$ cat src/rtl/sdes_crypt_core.sv
// sdes_crypt_core: iterative S-DES block encrypt/decrypt data path (IP, fk(Ka), SW, fk(Kb), IP^-1)
// Ports: i_clk, i_rst_n (async active-low); input block i_valid/o_ready/i_mode/i_data/i_k1/i_k2;
//        result o_valid/i_ready/o_data; o_blk_cnt (output handshake count) when SDES_BLK_CNT_EN is defined.
// SBOX_REG=1 registers the P4 output so each fk round takes two cycles.
module sdes_crypt_core #(
  parameter int SBOX_REG = 0
) (
  input  logic        i_clk,
  input  logic        i_rst_n,
  input  logic        i_valid,
  output logic        o_ready,
  input  logic        i_mode,
  input  logic [7:0]  i_data,
  input  logic [7:0]  i_k1,
  input  logic [7:0]  i_k2,
  output logic        o_valid,
  input  logic        i_ready,
  output logic [7:0]  o_data
`ifdef SDES_BLK_CNT_EN
  ,
  output logic [15:0] o_blk_cnt
`endif
);
  localparam logic [2:0] IDLE = 3'd0, R1 = 3'd1, R1S = 3'd2, R2 = 3'd3, R2S = 3'd4, DONE = 3'd5;
  localparam logic [2:0] R1_END = (SBOX_REG != 0) ? R1S : R1;
  localparam logic [2:0] R2_END = (SBOX_REG != 0) ? R2S : R2;
  // S-box tables: entry {row,col} occupies bits [2*idx+1 : 2*idx]
  localparam logic [31:0] S0_TAB = 32'hB7D81BB1;
  localparam logic [31:0] S1_TAB = 32'hC613D2E4;
  function automatic logic [1:0] sbox(input logic [31:0] t, input logic [3:0] n);
    return t[{n[3], n[0], n[2], n[1], 1'b0} +: 2];
  endfunction
  function automatic logic [7:0] ip(input logic [7:0] x);
    return {x[6], x[2], x[5], x[7], x[4], x[0], x[3], x[1]};
  endfunction
  function automatic logic [7:0] ip_inv(input logic [7:0] x);
    return {x[4], x[7], x[5], x[3], x[1], x[6], x[0], x[2]};
  endfunction
  logic [2:0] r_state, w_next;
  logic [7:0] r_blk, r_ka, r_kb, r_data;
  logic [3:0] r_p4;
  logic       r_valid;
  logic [7:0] w_ep;
  logic [3:0] w_p4, w_f, w_l;
  logic [1:0] w_s0, w_s1;
  logic       w_acc, w_out_hs;
  assign o_ready  = i_rst_n & (r_state == IDLE | (r_state == DONE & i_ready));
  assign o_valid  = r_valid;
  assign o_data   = r_data;
  assign w_acc    = i_valid & o_ready;
  assign w_out_hs = r_valid & i_ready;
  assign w_ep = {r_blk[0], r_blk[3], r_blk[2], r_blk[1], r_blk[2], r_blk[1], r_blk[0], r_blk[3]}
              ^ ((r_state == R1 || r_state == R1S) ? r_ka : r_kb);
  assign w_s0 = sbox(S0_TAB, w_ep[7:4]);
  assign w_s1 = sbox(S1_TAB, w_ep[3:0]);
  assign w_p4 = {w_s0[0], w_s1[0], w_s1[1], w_s0[1]};
  assign w_f  = (SBOX_REG != 0) ? r_p4 : w_p4;
  assign w_l  = r_blk[7:4] ^ w_f;
  always_comb begin
    case (r_state)
      IDLE:    w_next = w_acc ? R1 : IDLE;
      R1:      w_next = (SBOX_REG != 0) ? R1S : R2;
      R1S:     w_next = R2;
      R2:      w_next = (SBOX_REG != 0) ? R2S : DONE;
      R2S:     w_next = DONE;
      DONE:    w_next = w_out_hs ? (w_acc ? R1 : IDLE) : DONE;
      default: w_next = IDLE;
    endcase
  end
  always_ff @(posedge i_clk or negedge i_rst_n) begin
    if (!i_rst_n) begin
      r_state <= IDLE;
      r_blk   <= '0;
      r_ka    <= '0;
      r_kb    <= '0;
      r_p4    <= '0;
      r_data  <= '0;
      r_valid <= 1'b0;
    end else begin
      r_state <= w_next;
      r_valid <= (r_state == R2_END) | (r_valid & ~i_ready);
      if (w_acc) begin
        r_blk <= ip(i_data);
        r_ka  <= i_mode ? i_k2 : i_k1;
        r_kb  <= i_mode ? i_k1 : i_k2;
      end
      if (r_state == R1 || r_state == R2) r_p4 <= w_p4;
      if (r_state == R1_END) r_blk <= {r_blk[3:0], w_l};
      if (r_state == R2_END) r_data <= ip_inv({w_l, r_blk[3:0]});
    end
  end
`ifdef SDES_BLK_CNT_EN
  logic [15:0] r_cnt;
  always_ff @(posedge i_clk or negedge i_rst_n) begin
    if (!i_rst_n) r_cnt <= '0;
    else if (w_out_hs) r_cnt <= r_cnt + 16'd1;
  end
  assign o_blk_cnt = r_cnt;
`endif
endmodule

$ cat config.mk
export PLATFORM = ihp-sg13g2
export DESIGN_NAME = sdes_crypt_core
export DESIGN_NICKNAME = d
export VERILOG_FILES = /design/src/rtl/sdes_crypt_core.sv
export SDC_FILE = /design/constraint.sdc
export NUM_CORES = 1
export LEC_CHECK = 0
export BUFFER_PORTS_ARGS = -buffer_cell sg13g2_buf_2
export CORE_ASPECT_RATIO = 0.9
export CORE_MARGIN = 20
export CORE_UTILIZATION = 28
export DETAILED_ROUTE_END_ITERATION = 6
export SLEW_MARGIN = 5
export SYNTH_ARGS = -nofsm -noshare
export SYNTH_HDL_FRONTEND = slang
export SYNTH_SLANG_ARGS = --single-unit
$ cat constraint.sdc
create_clock -name i_clk -period 1.8 [get_ports i_clk]
set_input_delay 0.18 -clock i_clk [delete_from_list [all_inputs] [get_ports i_clk]]
set_output_delay 0.18 -clock i_clk [all_outputs]
set_load 0.05 [all_outputs]
# After elaboration in Yosys (flattened, before gate mapping)

Cells that the tools add are included.

Register bits after elaboration: 36
Bits of input ports: 29
Output and inout port bits: 10
Logic and storage cells: 36

Equality and inequality tests: 5
Shift-type cells: 2
Mux-type cells: 8
Bitwise operators: 10
Reductions and logical operators: 5

Operator list:

| cell                                                       | number |
|---|---|
| variable part select 32 x 6 -> 2 bit, first input constant | 2 |
| two-way mux 8 bit                                          | 5 |
| one-hot mux 3 bit (4 select lines)                         | 1 |
| bitwise XOR 8 bit                                          | 1 |
| == test 3 x 2 -> 1 bit, second input constant              | 2 |
| == test 3 bit, second input constant                       | 2 |
| bitwise AND 1 bit                                          | 5 |
| OR reduction 2 bit                                         | 2 |
| bitwise XOR 4 bit                                          | 1 |
| == test 3 x 1 -> 1 bit, second input constant              | 1 |
| logical NOT 3 bit                                          | 1 |
| two-way mux 3 bit                                          | 1 |
| bitwise OR 1 bit                                           | 2 |
| nonzero test 2 bit                                         | 1 |
| logical OR 1 bit                                           | 1 |
| two-way mux 1 bit                                          | 1 |
| NOT 1 bit                                                  | 1 |

# Logic depth before layout (Yosys ltp)

Gate-level depths: netlist (run 1).

Depth in word-level cells: 8
Depth in mapped cells: 8
Mapped depth without buffers: 7

# Worst setup path before layout (run 1)

Ideal clock, no wire load.

Path kind: reg2reg
From: register r_state[0]
To: register r_ka[7]
Setup time: 0.128 ns
Arrival: 1.471 ns
Data required time: 1.672 ns
Slack: 0.201 ns
Stages on the path, launching flop included: 8
Buffers on the path: 3
Clock period less this slack: 1.599 ns
Cell sequence: dfrbpq_1 buf_8 or2_2 a21oi_1 nand2_1 buf_1 buf_1 o21ai_1

Word-level cells in the longest chain between the ends: 5
Elaborated cells on any way between the ends: 6
Those cells by class: eq/ne (1); bitwise (4); reduce/logical (1)

RTL lines:

| element                | line | source |
|---|---|---|
| start, declared        | 39   | `logic [2:0] r_state, w_next;` |
| start signal, assigned | 80   | `r_state <= w_next;` |
| == test 3 bit          | 47   | `assign o_ready = i_rst_n & (r_state == IDLE \| (r_state == DONE & i_ready));` |
| bitwise AND 1 bit      | 47   |  |
| bitwise OR 1 bit *     | 47   |  |
| bitwise AND 1 bit *    | 47   |  |
| via o_ready            | 11   | `output logic o_ready,` |
| bitwise AND 1 bit *    | 50   | `assign w_acc = i_valid & o_ready;` |
| end signal, assigned   | 84   | `r_ka <= i_mode ? i_k2 : i_k1;` |
| end, declared          | 40   | `logic [7:0] r_blk, r_ka, r_kb, r_data;` |

The timed path passes the listed nets; every way through them passes the cells marked *.
A chain may end at the register's enable or synchronous reset.

# Worst setup path in the final report (run 1)

From: register r_state[0]
To: register r_blk[2]

Word-level cells in the longest chain between the ends: 7
Elaborated cells on any way between the ends: 15
Those cells by class: eq/ne (3); shift (1); mux (2); bitwise (6); reduce/logical (3)

RTL lines:

| element                                                          | line   | source |
|---|---|---|
| == test 3 x 1 -> 1 bit or == test 3 x 2 -> 1 bit (tied branches) | 53, 88 |  |
| logical OR 1 bit                                                 | 53     | `^ ((r_state == R1 \|\| r_state == R1S) ? r_ka : r_kb);` |
| two-way mux 8 bit                                                | 53     |  |
| bitwise XOR 8 bit                                                | 53     |  |
| variable part select 32 x 6 -> 2 bit                             | 31     | `return t[{n[3], n[0], n[2], n[1], 1'b0} +: 2];` |
| bitwise XOR 4 bit                                                | 58     | `assign w_l = r_blk[7:4] ^ w_f;` |
| two-way mux 8 bit                                                | 88     | `if (r_state == R1_END) r_blk <= {r_blk[3:0], w_l};` |
| end signal, assigned                                             | 83     | `r_blk <= ip(i_data);` |
| end signal, assigned                                             | 88     |  |
| end, declared                                                    | 40     |  |

Parallel ways exist; a longest one is shown, timed or not.

==> results.yml, run 1 <==
critical_path:
  startpoint: "r_state[0]$_DFF_PN0_"
  path_class: "reg -> reg"
  cp.required_ns: 1.90
  critical_path.max_fanout: 8
  start_kind: "register"
  r2r_start: "r_state[0]$_DFF_PN0_"
  rr_worst_depth: 8
  worstSetupEndpointType: "register"
  reg2reg_to: "r_blk[2]$_DFFE_PN0P_"
  critical_path.endpoint: "r_blk[2]$_DFFE_PN0P_"
  reg2reg_slack_ns: 0.28
  arrival_ns: 1.62
layout:
  fin_util_pct: 33.0
  fin_nets: 345
  fillers: 947
  multiInputGateArea_um2: 2070
  num_antenna_cells: 0
  postLayoutCellArea_um2: 4550
  regArea_um2: 1760
  drive_gt1_share_pct: 17.0
  area_growth_pct: 12.9
  layoutNonFillerInstCount: 318
detailed_routing:
  via_count: 1898
  drt_first_iter_violations: 91
  firstDrtPassIters: 4
  viasPerCell: 5.97
  wl_per_cell_um: 24.6
  drt-total-wl_mm: 7.83
  ant_nets: 0
  drc: 0
floorplan:
  num_io_pins: 39
  die_x_um: 166
  num_tap_cells: 0
  die_area_um2: 25600
  start_util_pct: 29.2
  dieHeight_um: 154
  core_area_um2: 13800
  num_rows: 29
sta:
  post-route-period-util_pct: 84.4
  worst_slew_pin_slew_ns: 0.237
  fin_ws_ns: 0.281
  relSlewSlack_pct: 90.5
  hold_viol: 0
  drv_fanout: 0
  finalClockSkew_ns: 0.00823
  layout_min_cycle_time_ns: 1.52
  rsz0062_at_grt: "no"
  max_freq_ghz: 0.658
  setup_violations: 0
  fin_tns_setup_ns: 0
  finalMaxSlewViolations: 0
placement:
  place.port_buffers: 38
  dp_slack_ns: 0.318
  dpl_cell_area_um2: 4390
  gp_congestion: 0.517
  hpwlAfterDp_mm: 6.33
  dp.cells: 305
cts:
  clock_sinks: 36
  clock_path_buffers: 2
  cts-root-buf: "buf_4"
  numCtsBuffers: 9
  cts_tree: "done"
  cts.clk_slew.worst_paths_ns: 0.04
  worstSkewPairLatency_ns: 0.23
  htree_levels: 3
  ctsResizeCount: 0
  ctsHoldBuffers: 0
  cts_setup_buffers: 0
yosys:
  synth_top_area_cell: "dfrbpq_1"
  syn_avg_cell_area_um2: 15.7
  yosys_warnings: 1
  synth_compound_area_share_pct: 16.2
  synth_comb_area_leader: "simple AND/OR/NAND/NOR gates"
  ys_top_cells_by_count: "36 x dfrbpq_1, 34 x nand2b_1, 26 x nand2_1, 25 x o21ai_1"
  ys_ff_latch: 36
  yosysMostFrequentCell: "dfrbpq_1"
  yosysUniqueCellTypes: 29
  synthesis.nets: 285
  ys.flop_type: "dfrbpq_1"
  synth_xor_area_share_pct: 2.16
  yosysSeqAreaShare_pct: 43.8
  syn_inst: 256
  synth_area_um2: 4020
  synth_area_leaders: "dfrbpq_1 44%, mux2_1 8.6%, nand2b_1 7.7%"
  yosys-mux-area-fraction_pct: 8.57
  synth-simple-area-share_pct: 24.5
  synth_top_area_share_pct: 43.8
global_routing:
  antenna_found_initial: 0
  grt_util_all_layers_pct: 4.29
  grt_pass1_wl_mm: 12.3
  overflow: 0
  grt_start_max_net_pins: 9
  grt_pass1_vias: 1996
power_and_ir_drop:
  p_int_mw: 2.72
  power.switching_mw: 1.42
  power_leakage_nw: 590
  switching_share_pct: 34.3
  p_per_area_nw_per_um2: 913
  p_clk_share_pct: 9.3
  pwr-share-comb_pct: 46.0
  seqPwrFrac_pct: 44.7
  vdd_ir_drop_max_mv: 8.33
status:
  status: "finished clean"
run:
  maxCapViolCount: 0
min_path:
  hold_path_class: "in -> reg"
worst max-delay path, stage by stage (launching register included):
cell and delay, ns:
dfrbpq_1 0.28, xor2_1 0.19, buf_1 0.14, a22oi_1 0.12
nor2_2 0.15, mux2_1 0.20, mux2_1 0.12, xnor2_1 0.11
o21ai_1 0.09
state kept, by name, indices dropped and copies added, names as in the netlist:
name     count
r_kb         8
o_valid      1
r_state      3
r_blk        8
o_data       8
r_ka         8
power by group through the flow:
stage	registers, mW	clock network (mW)	logic [mW]
4_1_cts	1.87	0.399	1.91
2_1_floorplan	1.91	0	1.47
6_report	1.85	0.386	1.91
3_5_place_dp	1.88	0	1.91
3_3_place_gp	1.86	0	1.86
5_1_grt	1.90	0.429	2.10
worst min path at each step:
stage	from	end	depth (start not counted)
after floorplan	i_ready	o_valid$_DFF_PN0_	1
after global placement	o_data[7]$_DFFE_PN0P_	o_data[7]$_DFFE_PN0P_	2
after detailed placement	o_data[2]$_DFFE_PN0P_	o_data[2]$_DFFE_PN0P_	2
after CTS	i_ready	o_valid$_DFF_PN0_	2
after global routing	i_ready	o_valid$_DFF_PN0_	2
final	i_ready	o_valid$_DFF_PN0_	2
metrics by stage:
| step | hold slack (ns) | power (mW) |
|---|---|---|
| after floorplan | 0.262 | 3.38 |
| after global placement | 0.277 | 3.72 |
| after detailed placement | 0.276 | 3.79 |
| after CTS | 0.0962 | 4.18 |
| after global routing | 0.0805 | 4.43 |
| final | 0.107 | 4.15 |
layout make-up:
type | instances | area share (%)
inverters | 2 | 0.240
flip-flops and latches | 36 | 38.8
repair buffers | 66 | 12.1
multi-input cells | 201 | 45.5
clock inverters | 4 | 0.479
clock buffers | 9 | 2.87
metal layers:
layer	global-route usage, %	wire length [um]	vias up
Metal5	0	0	-
Metal4	0	94	0
Metal3	8.13	4160	11
Metal2	9.09	3570	850
Metal1	-	-	1037
logic make-up (layout without fill, tap and decap cells):
group | Yosys count | in the layout
compound gates | 64 | 64
xor+xnor | 6 | 6
buf+inv | 19 | 81
flops | 36 | 36
mux | 19 | 19
simple gates | 112 | 112
placed cells by master (no fill, tap or decap), drive strengths merged:
| cell | count |
|---|---|
| nor3 | 4 |
| xor2 | 3 |
| dfrbpq | 36 |
| mux2 | 19 |
| nor2b | 19 |
| and3 | 1 |
| o21ai | 25 |
| and4 | 1 |
| and2 | 2 |
| a221oi | 9 |
| a21oi | 20 |
| nand3 | 4 |
| nor2 | 11 |
| nand2 | 26 |
| xnor2 | 3 |
| buf | 75 |
| inv | 6 |
| a22oi | 10 |
| or3 | 1 |
| nand2b | 36 |
| nand3b | 1 |
| or2 | 6 |
Note: power is estimated with default switching activity, not from simulation.
==> run 2: changes to the inputs <==
Settings changed: ABC_AREA from default to 1.
Clock period 1.8 ns to 1.38 ns, I/O delays scaled along.
==> results.yml, run 2 <==
status:
  status: "finished clean"
power_and_ir_drop:
  power_leakage_nw: 589
  p_per_area_nw_per_um2: 1170
  vdd_ir_drop_max_mv: 9.10
  p_total_mw: 5.66
yosys:
  synth_top_area_cell: "dfrbpq_1"
  yosysSeqAreaShare_pct: 43.1
  syn_avg_cell_area_um2: 12.9
  synthesis.nets: 346
  yosysUniqueCellTypes: 21
  yosysMostFrequentCell: "nand2_1"
  synth_top_area_share_pct: 43.1
  yosys_warnings: 1
  ys.flop_type: "dfrbpq_1"
  syn_inst: 317
  ys_top_cells_by_count: "64 x nand2_1, 45 x nand3_1, 39 x nor2_1, 37 x inv_1, 36 x dfrbpq_1"
  synth_area_um2: 4090
  ys_ff_latch: 36
  synth_area_leaders: "dfrbpq_1 43%, nand2_1 11%, nand3_1 10%"
sta:
  finalClockSkew_ns: 0.00550
  post-route-period-util_pct: 96.9
  setup_violations: 0
  hold_viol: 0
  drv_fanout: 0
  whs_ns: 0.0649
  finalMaxSlewViolations: 0
  relSlewSlack_pct: 86.5
  fin_ws_ns: 0.0423
  worst_slew_pin_slew_ns: 0.339
  max_freq_ghz: 0.748
  layout_min_cycle_time_ns: 1.34
  rsz0062_at_grt: "yes"
run:
  maxCapViolCount: 0
cts:
  worstSkewPairLatency_ns: 0.23
  numCtsBuffers: 9
  cts-root-buf: "buf_4"
  ctsHoldBuffers: 0
  htree_levels: 3
  clock_sinks: 36
  cts.clk_slew.worst_paths_ns: 0.04
  clock_path_buffers: 2
  cts_tree: "done"
global_routing:
  grt_util_all_layers_pct: 4.62
  grt_start_max_net_pins: 9
  antenna_found_initial: 0
  grt_pass1_wl_mm: 13.4
  overflow: 0
  grt_pass1_vias: 2187
placement:
  place.port_buffers: 38
  gp_congestion: 0.483
  dp_slack_ns: 0.0157
  hpwlAfterDp_mm: 6.76
  dp.cells: 373
floorplan:
  die_x_um: 167
  start_util_pct: 29.3
  dieHeight_um: 155
  num_tap_cells: 0
  core_area_um2: 13900
  die_area_um2: 25900
  num_rows: 29
  num_io_pins: 39
critical_path:
  cp.required_ns: 1.49
  path_class: "reg -> reg"
  worstSetupEndpointType: "register"
  start_kind: "register"
  critical_path.max_fanout: 6
  arrival_ns: 1.44
detailed_routing:
  viasPerCell: 5.52
  metal3_length_mm: 3.37
  ant_nets: 0
  wl_per_cell_um: 21.4
  drc: 0
  drt-total-wl_mm: 8.33
  firstDrtPassIters: 4
  via_count: 2152
  dr_wl_metal4_um: 234
  drt_first_iter_violations: 89
  wl_metal2_mm: 4.72
layout:
  area_growth_pct: 17.7
  layoutNonFillerInstCount: 390
  num_antenna_cells: 0
  most-common-layout-cells: "56 x nand2_1, 45 x nand3_1, 43 x buf_2"
  drive_gt1_share_pct: 23.6
  mostFrequentLayoutCell: "nand2_1"
  fin_nets: 417
  fillers: 945
min_path:
  hold_path_class: "in -> reg"
==> run 2: changes by cell type in the layout (fill, tap and decap cells not counted), moves of 5 or more <==
cell / change
nand2b_1: -34
inv_1: +35
nor2b_1: -17
o21ai_1: -12
buf_2: +5
nand3_1: +41
a221oi_1: -9
nand2_2: +24
nand2_1: +30
nor2_1: +29
a21oi_1: +14
a22oi_1: -10
mux2_1: -19
==> run 2: area by class of cell <==
| type | count | area [um2] | share of cell area, % |
|---|---|---|---|
| inverter | 39 | 220 | 4.56 |
| multi-input combinational | 229 | 2020 | 42.0 |
| sequential | 36 | 1770 | 36.7 |
| clock inverter | 4 | 21.8 | 0.452 |
| clock buffer | 9 | 131 | 2.71 |
| timing repair buffer | 73 | 655 | 13.6 |
==> run 2: through the flow <==
stage	util (%)	setup TNS, ns	instance area, um2
2_1_floorplan	-	0	4100
3_3_place_gp	32.8	0	4570
3_5_place_dp	32.8	0	4570
4_1_cts	33.9	0	4720
5_1_grt	34.5	-0.357	4820
6_report	34.5	0	4820
==> run 2: path summary, 6_finish.rpt <==
kind                       cells after the start  slack (ns)                    end                   from
min                                            2        0.06      o_valid$_DFF_PN0_                i_ready
min in group asynchronous                      1        0.15    r_ka[6]$_DFFE_PN0P_                i_rst_n
max in group asynchronous                      3        0.75  o_data[5]$_DFFE_PN0P_                i_rst_n
min reg2reg                                    2        0.31  o_data[4]$_DFFE_PN0P_  o_data[4]$_DFFE_PN0P_
max reg2reg                                   14        0.04  o_data[7]$_DFFE_PN0P_   r_state[0]$_DFF_PN0_
max                                           14        0.04  o_data[7]$_DFFE_PN0P_   r_state[0]$_DFF_PN0_
==> run 2: critical path, stage by stage (launching register included) <==
cell	delay, ns
dfrbpq_2	0.21
nor2_1	0.05
nor2b_2	0.08
nand2_2	0.12
buf_1	0.11
nand2_2	0.04
nand2_2	0.05
nand2_1	0.04
nand2_2	0.09
a21oi_2	0.10
nand2_2	0.07
nand2_1	0.05
nand2_2	0.05
nand3_1	0.05
nor2b_1	0.11
==> run 2: report_power, final <==
group | switching (mW) | internal [mW]
combinational | 1.76 | 1.13
sequential | 0.178 | 2.09
clock | 0.255 | 0.248
total | 2.19 | 3.47
==> run 2: logic make-up (layout without fill, tap and decap cells) <==
group / Yosys count / in the layout / share of synthesized area (%)
AO/OA/AOI/OAI: 53 / 53 / 12.4
XOR/XNOR: 3 / 3 / 1.06
buffers and inverters: 52 / 125 / 8.34
flip-flops: 36 / 36 / 43.1
AND/OR/NAND/NOR: 173 / 173 / 35.1
==> run 2: per-layer routing <==
| layer | part of all wire [%] | GRT usage (%) | vias to the layer above |
|---|---|---|---|
| Metal1 | - | - | 1186 |
| Metal2 | 57 | 12.5 | 923 |
| Metal3 | 40 | 6.77 | 43 |
| Metal4 | 2.8 | 0 | 0 |
| Metal5 | 0 | 0 | - |
==> run 2: what timing repair did <==
action	in CTS	in global routing
setup endpoints to repair	4	19
pin swaps	0	12
setup buffers	0	4
resized for setup	1	15
cloned	0	0
==> run 3: changes to the inputs <==
Settings changed: GPL_ROUTABILITY_DRIVEN from default to 0.
Clock period 1.38 ns to 1.4 ns, I/O delays scaled along.
==> results.yml, run 3 (synthesis gave the netlist of run 2 again) <==
sta:
  max_freq_ghz: 0.713
  rsz0062_at_grt: "yes"
  fin_ws_ns: -0.00302
  fin_tns_setup_ns: -0.00302
  post-route-period-util_pct: 100
  finalClockSkew_ns: 0.00414
  drv_fanout: 0
  relSlewSlack_pct: 86.2
  layout_min_cycle_time_ns: 1.40
  finalMaxSlewViolations: 0
  worst_slew_pin_slew_ns: 0.347
  whs_ns: 0.0758
  hold_viol: 0
  setup_violations: 1
layout:
  layoutNonFillerInstCount: 391
  drive_gt1_share_pct: 26.1
  fin_nets: 418
  num_antenna_cells: 0
  postLayoutCellArea_um2: 4870
  fillers: 940
  most-common-layout-cells: "46 x nand2_1, 45 x nand3_1, 41 x inv_1, 41 x buf_2, 39 x nor2_1"
  fin_util_pct: 35.0
  mostFrequentLayoutCell: "nand2_1"
  area_growth_pct: 19.1
cts:
  numCtsBuffers: 9
  clock_path_buffers: 2
  cts.clk_slew.worst_paths_ns: 0.04
  ctsHoldBuffers: 0
  clock_sinks: 36
  cts-root-buf: "buf_4"
  cts_tree: "done"
  htree_levels: 3
  worstSkewPairLatency_ns: 0.22
global_routing:
  metal2_usage_pct: 12.2
  grt_util_all_layers_pct: 4.56
  grt_busiest_layer: "Metal2"
  grt_pass1_wl_mm: 13.3
  globalRoutemetal3Util_pct: 6.71
  antenna_found_initial: 0
  grt_start_max_net_pins: 9
  overflow: 0
  grt_pass1_vias: 2159
  grt_use_metal4_pct: 0
floorplan:
  num_rows: 29
  core_area_um2: 13900
  start_util_pct: 29.3
  num_io_pins: 39
  dieHeight_um: 155
  die_x_um: 167
  die_area_um2: 25900
  num_tap_cells: 0
detailed_routing:
  viasPerCell: 5.54
  firstDrtPassIters: 4
  drt-total-wl_mm: 8.46
  wl_per_cell_um: 21.6
  drc: 0
  drt_first_iter_violations: 129
  via_count: 2166
  ant_nets: 0
power_and_ir_drop:
  power.switching_mw: 2.24
  seqPwrFrac_pct: 39.3
  p_int_mw: 3.47
  p_per_area_nw_per_um2: 1170
  switching_share_pct: 39.2
  p_total_mw: 5.71
  p_clk_share_pct: 8.5
  pwr-share-comb_pct: 52.2
  power_leakage_nw: 585
  vdd_ir_drop_max_mv: 12.7
run:
  maxCapViolCount: 0
placement:
  hpwlAfterDp_mm: 6.84
  dp_slack_ns: 0.0393
  place.port_buffers: 38
  dpl_cell_area_um2: 4540
  dp.cells: 369
critical_path:
  start_kind: "register"
  critical_path.max_fanout: 5
  path_class: "reg -> reg"
  cp.required_ns: 1.51
  arrival_ns: 1.52
  worstSetupEndpointType: "register"
min_path:
  hold_path_class: "in -> reg"
status:
  status: "finished, violations left"
  violations: "negative setup slack"
run 3: layout make-up:
class	instances	area (um2)	area share, %
inverter	39	220	4.50
multi-input combinational	229	2070	42.4
clock inverter	4	21.8	0.447
sequential	36	1770	36.3
timing repair buffer	74	668	13.7
clock buffer	9	131	2.68
run 3: power by group through the flow:
stage | clock network, mW | registers, mW | logic (mW)
floorplan | 0 | 2.41 | 1.86
global placement | 0 | 2.24 | 2.58
detailed placement | 0 | 2.25 | 2.66
CTS | 0.510 | 2.24 | 2.66
global route | 0.556 | 2.28 | 3.30
finish | 0.488 | 2.24 | 2.98
run 3: final timing paths:
check                                      start               endpoint  slack (ns)  depth (start not counted)
max                         r_state[2]$_DFF_PN0_  o_data[7]$_DFFE_PN0P_      -0.003                         13
min                                      i_ready      o_valid$_DFF_PN0_        0.08                          2
max reg2reg                 r_state[2]$_DFF_PN0_  o_data[7]$_DFFE_PN0P_      -0.003                         13
min reg2reg                o_data[2]$_DFFE_PN0P_  o_data[2]$_DFFE_PN0P_        0.31                          2
max in group asynchronous                i_rst_n  o_data[1]$_DFFE_PN0P_        0.78                          3
min in group asynchronous                i_rst_n    r_ka[6]$_DFFE_PN0P_        0.14                          1
run 3: timing repair:
action	in CTS	in global routing
setup buffers	0	9
gates resized for setup	0	28
endpoints found under the setup margin	0	8
run 3: critical path: stages, from the launching register on:
cell      delay, ns
dfrbpq_2       0.19
inv_4          0.03
nor2b_2        0.17
nand2_2        0.13
buf_2          0.11
nand2_2        0.04
nand2_1        0.06
nand2_2        0.04
nand2_2        0.07
a21oi_2        0.10
nand2_2        0.08
nand3_1        0.07
nand3_1        0.09
nor2b_2        0.11
run 3: per-layer routing:
metal / vias to the layer above / routed length [um]
Metal1: 1190 / -
Metal2: 947 / 4950
Metal3: 29 / 3330
Metal4: 0 / 173
Metal5: - / 0
